<file path="src/rtl/d2_uop_sequencer_pkg.sv">
// Shared constants for the D2 micro-op sequencer and its index counter.
// Latency: n/a (declarations only).
// Backpressure: n/a (declarations only).
package d2_uop_sequencer_pkg;

  // Default width of the uop index: up to 2**UOP_W_DEF uops per instruction.
  localparam int UOP_W_DEF = 3;

  // D2 occupancy state. The state bit doubles as the D2 valid flag.
  localparam logic [0:0] ST_EMPTY = 1'b0;
  localparam logic [0:0] ST_BUSY  = 1'b1;

  // Index of the first uop of every instruction.
  localparam logic [UOP_W_DEF-1:0] UOP_IDX_ZERO = '0;

endpackage

</file>
<file path="src/rtl/d2_uop_counter.sv">
// Micro-op index register with clear/increment and an at-or-past-last compare.
// Latency: idx updates on the clock edge after clr/inc; at_last is combinational on idx/last_idx.
// Backpressure: none of its own; the caller withholds inc to hold the index.
//
// Ports:
//   clk, rst_n   stage clock, asynchronous active-low clear
//   clr          synchronous clear to uop 0 (has priority over inc)
//   inc          advance to the next uop
//   last_idx     index of the final uop of the current instruction
//   idx          current uop index
//   at_last      idx >= last_idx
module d2_uop_counter
  import d2_uop_sequencer_pkg::*;
#(
  parameter int UOP_W = UOP_W_DEF
) (
  input  logic             clk,
  input  logic             rst_n,
  input  logic             clr,
  input  logic             inc,
  input  logic [UOP_W-1:0] last_idx,
  output logic [UOP_W-1:0] idx,
  output logic             at_last
);

  always_ff @(posedge clk or negedge rst_n) begin
    if (!rst_n) begin
      idx <= UOP_W'(UOP_IDX_ZERO);
    end else if (clr) begin
      idx <= UOP_W'(UOP_IDX_ZERO);
    end else if (inc) begin
      idx <= idx + UOP_W'(1);
    end
  end

  // >= rather than == so a last_idx that drops below the current index
  // mid-instruction still terminates the instruction instead of wrapping.
  assign at_last = (idx >= last_idx);

endmodule

</file>
<file path="src/rtl/d2_uop_sequencer.sv">
// Decode-two sequencer: tracks D2 occupancy and steps the uop index, issuing one uop per cycle to AG.
// Latency: an instruction latched at edge N is presented to AG in cycle N+1; k uops take k unstalled cycles.
// Backpressure: AG_STALL/DEP_STALL hold the current uop; D1_STALL holds decode-one while uops remain.
//
// Ports:
//   CLK, RST          stage clock, asynchronous active-low reset
//   D1_V              decode-one offers an instruction
//   CS_UOP_LAST_IDX   final uop index of the D2 instruction (0 = single uop)
//   AG_STALL          AG cannot take a uop this cycle
//   DEP_STALL         operand dependency blocks the current uop
//   FLUSH             squash D2 contents
//   LD_D2_LATCH       load enable for the external D2 IR/EIP/CS latch
//   D1_STALL          hold decode-one outputs
//   D2_V_AG           uop presented to AG is valid
//   UOP_IDX           index of the presented uop
//   UOP_FIRST         presented uop is uop 0
//   UOP_LAST          presented uop is the final one
//   EIP_ADV           final uop issued; EIP may advance
module d2_uop_sequencer
  import d2_uop_sequencer_pkg::*;
#(
  parameter int UOP_W = UOP_W_DEF
) (
  input  logic             CLK,
  input  logic             RST,
  input  logic             D1_V,
  input  logic [UOP_W-1:0] CS_UOP_LAST_IDX,
  input  logic             AG_STALL,
  input  logic             DEP_STALL,
  input  logic             FLUSH,
  output logic             LD_D2_LATCH,
  output logic             D1_STALL,
  output logic             D2_V_AG,
  output logic [UOP_W-1:0] UOP_IDX,
  output logic             UOP_FIRST,
  output logic             UOP_LAST,
  output logic             EIP_ADV
);

  logic [0:0]       state_q;
  logic [0:0]       state_d;
  logic             v;
  logic [UOP_W-1:0] idx;
  logic             at_last;
  logic             last;
  logic             issue;
  logic             retire;
  logic             idx_clr;
  logic             idx_inc;

  assign v      = (state_q == ST_BUSY);
  assign last   = v & at_last;
  assign issue  = v & ~AG_STALL & ~DEP_STALL & ~FLUSH;
  assign retire = issue & last;

  // Any cycle that opens D2 to a new instruction also restarts the index.
  assign idx_clr = FLUSH | ~v | retire;
  assign idx_inc = issue & ~last;

  d2_uop_counter #(
    .UOP_W (UOP_W)
  ) u_counter (
    .clk      (CLK),
    .rst_n    (RST),
    .clr      (idx_clr),
    .inc      (idx_inc),
    .last_idx (CS_UOP_LAST_IDX),
    .idx      (idx),
    .at_last  (at_last)
  );

  always_comb begin
    state_d = state_q;
    if (FLUSH) begin
      state_d = ST_EMPTY;
    end else if (!v || retire) begin
      // Zero-bubble handoff: a retiring instruction is replaced in the same edge.
      state_d = D1_V ? ST_BUSY : ST_EMPTY;
    end
  end

  always_ff @(posedge CLK or negedge RST) begin
    if (!RST) begin
      state_q <= ST_EMPTY;
    end else begin
      state_q <= state_d;
    end
  end

  // AG_STALL deliberately leaves D2_V_AG high: AG takes the uop once it drops.
  assign D2_V_AG   = v & ~FLUSH & ~DEP_STALL;
  assign UOP_IDX   = idx;
  assign UOP_FIRST = v & (idx == UOP_W'(UOP_IDX_ZERO));
  assign UOP_LAST  = last;
  assign EIP_ADV   = retire;

  // Both latch control outputs are forced low while reset is held.
  assign LD_D2_LATCH = RST & idx_clr;
  assign D1_STALL    = RST & ~LD_D2_LATCH;

endmodule

</file>
<file path="config.mk">
export PLATFORM = ihp-sg13g2
export DESIGN_NAME = d2_uop_sequencer
export DESIGN_NICKNAME = d
export VERILOG_FILES = /design/src/rtl/d2_uop_sequencer_pkg.sv /design/src/rtl/d2_uop_counter.sv /design/src/rtl/d2_uop_sequencer.sv
export SDC_FILE = /design/constraint.sdc
export NUM_CORES = 1
export LEC_CHECK = 0
export BUFFER_PORTS_ARGS = -buffer_cell sg13g2_buf_2
export CAP_MARGIN = 20
export CORE_AREA = 18 18 81 84
export CTS_CLUSTER_SIZE = 5
export DETAILED_ROUTE_END_ITERATION = 16
export DIE_AREA = 0 0 99 102
export PLACE_DENSITY = 0.34
export SLEW_MARGIN = 20
export SYNTH_ARGS = -nofsm -noshare
export SYNTH_HDL_FRONTEND = slang
export SYNTH_HIERARCHICAL = 1
export SYNTH_SLANG_ARGS = --single-unit
export TNS_END_PERCENT = 100
</file>
<file path="constraint.sdc">
create_clock -name CLK -period 2.45 [get_ports CLK]
set_input_delay 0.3675 -clock CLK [delete_from_list [all_inputs] [get_ports CLK]]
set_output_delay 0.3675 -clock CLK [all_outputs]
set_load 0.01 [all_outputs]
</file>
==> flow_summary.ini <==
[synth]
synth.yosys.seq_area_share = 0.408
post_synth_main_area_contributors = sg13g2_dfrbpq_1 (41%), sg13g2_nand2b_1 (7.5%), sg13g2_nor2_1 (7.5%)
synth_comb_area_leader = simple AND/OR/NAND/NOR gates
post_synth_inst_count = 35
synth.net_count = 44
yosys_top_cell_by_area = sg13g2_dfrbpq_1
synth_xor_area_frac = 0.0906
synthesis.area_per_instance_um2 = 13.7
yosysWarnings = 4
netlist-cell-type-count = 15
synth_simple_gate_area_share = 0.374
synthesized_area_um2 = 481
synthMuxAreaShare = 0
postSynthRegisterBits = 4
share_of_the_synthesized_area_in_the_top_cell_type = 0.408
synth_compound_gate_area_share = 0.0943

[critical_path]
critical_path_peak_fanout = 5
crit_path_end_kind = output pin
crit_path_start = CS_UOP_LAST_IDX[1]
worst-endpoint-required_ps = 2080
cp_data_arrival_time_ps = 1240
crit-reg2reg-launch = u_counter/idx[0]
startpoint_type = input pin
category_of_the_critical_setup_timing_path = input pin to output pin

[clock_network]
cts.repair_timing.setup_buffer_count = 0
clockRootBuffer = sg13g2_buf_2
number_of_buffers_created_by_cts = 3
post_cts_hold_buffer_count = 0
path_clk_slew_ps = 30
ctsHtreeMaxLevel = 1
worstSkewPairLatency_ps = 140
cts_repair_resize_count = 0
tritoncts = built
clock_sinks = 4
ctsLongestPathBuffers = 2

[die]
num_io_pins = 18
die_width_um = 99
fp.dieArea_mm2 = 0.0101
std_cell_rows = 17
fp.dieH_um = 102
well_tap_count = 0
initial_core_util = 0.120
placeableCoreArea_mm2 = 0.00401

[global_route]
grt.overflow.total = 0
maximum_number_of_pins_on_one_net_before_global_route_repair = 7
number_of_antenna_violations_at_the_first_check_in_global_routing = 0
global_route.usage.total = 0.0193
first_global_vias = 318
grt_pass1_wl_um = 1920

[power]
power_density_mw_per_mm2 = 223
power.ir.vdd_worst_uv = 888
fin_total_pwr_uw = 148
total_leakage_power_nw = 210

[final_layout]
antenna-diode-count = 0
nFillCells = 306
drive_above_1_share = 0.382
area_growth_syn_to_layout_pct = 37.7
total_nets_final = 66

[routing]
post_route_drc = 0
detail_route.vias_per_cell = 5.18
wl_um = 1220
firstDrtPassIters = 2
postRouteAntennaNets = 0
vias = 285
post_drt_wl_per_cell_um = 22.1
iter_0_drt_violations = 16

[sta]
final-max-slew-violation-count = 0
setup_viol = 0
hold_viol_final = 0
fin_tns_setup_ps = 0
max_slew_margin = 0.867
grt_setup_unrepaired = no
clock_skew_ps = 3.16
min_period_ps = 1610
worst-slew-pin-transition_ps = 333
fanout_violations = 0
min_period_over_period = 0.658
maxClockFrequency_mhz = 621

[placement]
portBuffers = 17
gp_congestion = 0.486
detailed_place_hpwl_um = 1050

[job]
cap_viol_max_count = 0

[min_path]
min-delay-path-class = input pin to register
startpoint_of_the_lowest_slack_hold_path = FLUSH

[status]
outcome = finished clean
-- final cells by class --
type	count	area [µm²]	share of cell area
multi-input cells	28	269	0.405
flip-flops and latches	4	196	0.296
repair buffers	17	154	0.233
clock buffers	3	27.2	0.0411
inverters	3	16.3	0.0247
-- cell usage after synthesis --
cell             number
sg13g2_nand2_1        1
sg13g2_dfrbpq_1       4
sg13g2_nand2b_1       4
sg13g2_xnor2_1        1
sg13g2_nor3_1         1
sg13g2_inv_1          3
sg13g2_nand3_1        1
sg13g2_xor2_1         2
sg13g2_nand2b_2       1
sg13g2_nor2b_1        3
sg13g2_o21ai_1        3
sg13g2_nor4_1         2
sg13g2_and2_1         2
sg13g2_nor2_1         5
sg13g2_a21oi_1        2
-- power by group --
group / total, mW / internal, mW / switching [mW]
clock network: 0.0398 / 0.0238 / 0.0157
registers: 0.0905 / 0.0895 / 0.000935
logic: 0.0174 / 0.00930 / 0.00807
total: 0.148 / 0.123 / 0.0247
-- worst paths after layout --
check                      slack (ps)          endpoint  cells after the start
max                               840       LD_D2_LATCH                      8
min                               360           state_q                      2
max reg2reg                      1150  u_counter/idx[2]                      7
min reg2reg                       360           state_q                      2
max in group asynchronous        1980  u_counter/idx[0]                      1
min in group asynchronous         450           state_q                      1
-- cells by family (layout without fill, tap and decap cells) --
| logic type | Yosys count | count (layout) |
|---|---|---|
| simple gates | 20 | 20 |
| compound gates | 5 | 5 |
| buf+inv | 3 | 23 |
| flops | 4 | 4 |
| xor+xnor | 3 | 3 |
-- placed cells by master, fill, tap and decap left out --
| cell type | netlist | layout |
|---|---|---|
| sg13g2_and2_1 | 2 | 2 |
| sg13g2_o21ai_1 | 3 | 3 |
| sg13g2_nor3_1 | 1 | 1 |
| sg13g2_nor2b_1 | 3 | 3 |
| sg13g2_dfrbpq_1 | 4 | 4 |
| sg13g2_xor2_1 | 2 | 2 |
| sg13g2_nand2b_2 | 1 | 1 |
| sg13g2_nand2_1 | 1 | 1 |
| sg13g2_a21oi_1 | 2 | 2 |
| sg13g2_xnor2_1 | 1 | 1 |
| sg13g2_nor4_1 | 2 | 2 |
| sg13g2_buf_2 | 0 | 20 |
| sg13g2_nand3_1 | 1 | 1 |
| sg13g2_nor2_1 | 5 | 5 |
| sg13g2_inv_1 | 3 | 3 |
| sg13g2_nand2b_1 | 4 | 4 |
-- worst max-delay path: stages --
cell             delay, ps
sg13g2_buf_2            60
sg13g2_nand2b_1         40
sg13g2_a21oi_1          70
sg13g2_o21ai_1         160
sg13g2_nand2b_2         90
sg13g2_o21ai_1         230
sg13g2_and2_1          140
sg13g2_buf_2            80
-- per-stage QoR --
| step | area [µm²] | std cells | hold slack, ps | utilization | setup slack, ps |
|---|---|---|---|---|---|
| 6_report | 662 | 55 | 355 | 0.165 | 838 |
| 5_1_grt | 662 | 55 | 341 | 0.165 | 689 |
| 4_1_cts | 662 | 55 | 354 | 0.165 | 809 |
| 3_5_place_dp | 635 | 52 | 354 | 0.158 | 825 |
| 3_3_place_gp | 635 | 52 | 363 | 0.158 | 840 |
| 2_1_floorplan | 481 | 35 | 306 | - | 1090 |
-- registers in the layout, indices dropped and copies added, names as in the netlist --
name / cells
u_counter/idx: 3
state_q: 1
-- metal layers --
metal,GRT usage,vias up,wire length [µm]
Metal5,0,-,0
Metal4,0,0,0
Metal3,0.0286,0,586
Metal2,0.0508,127,629
Metal1,-,158,-
Note: power is estimated with default switching activity, not from simulation.
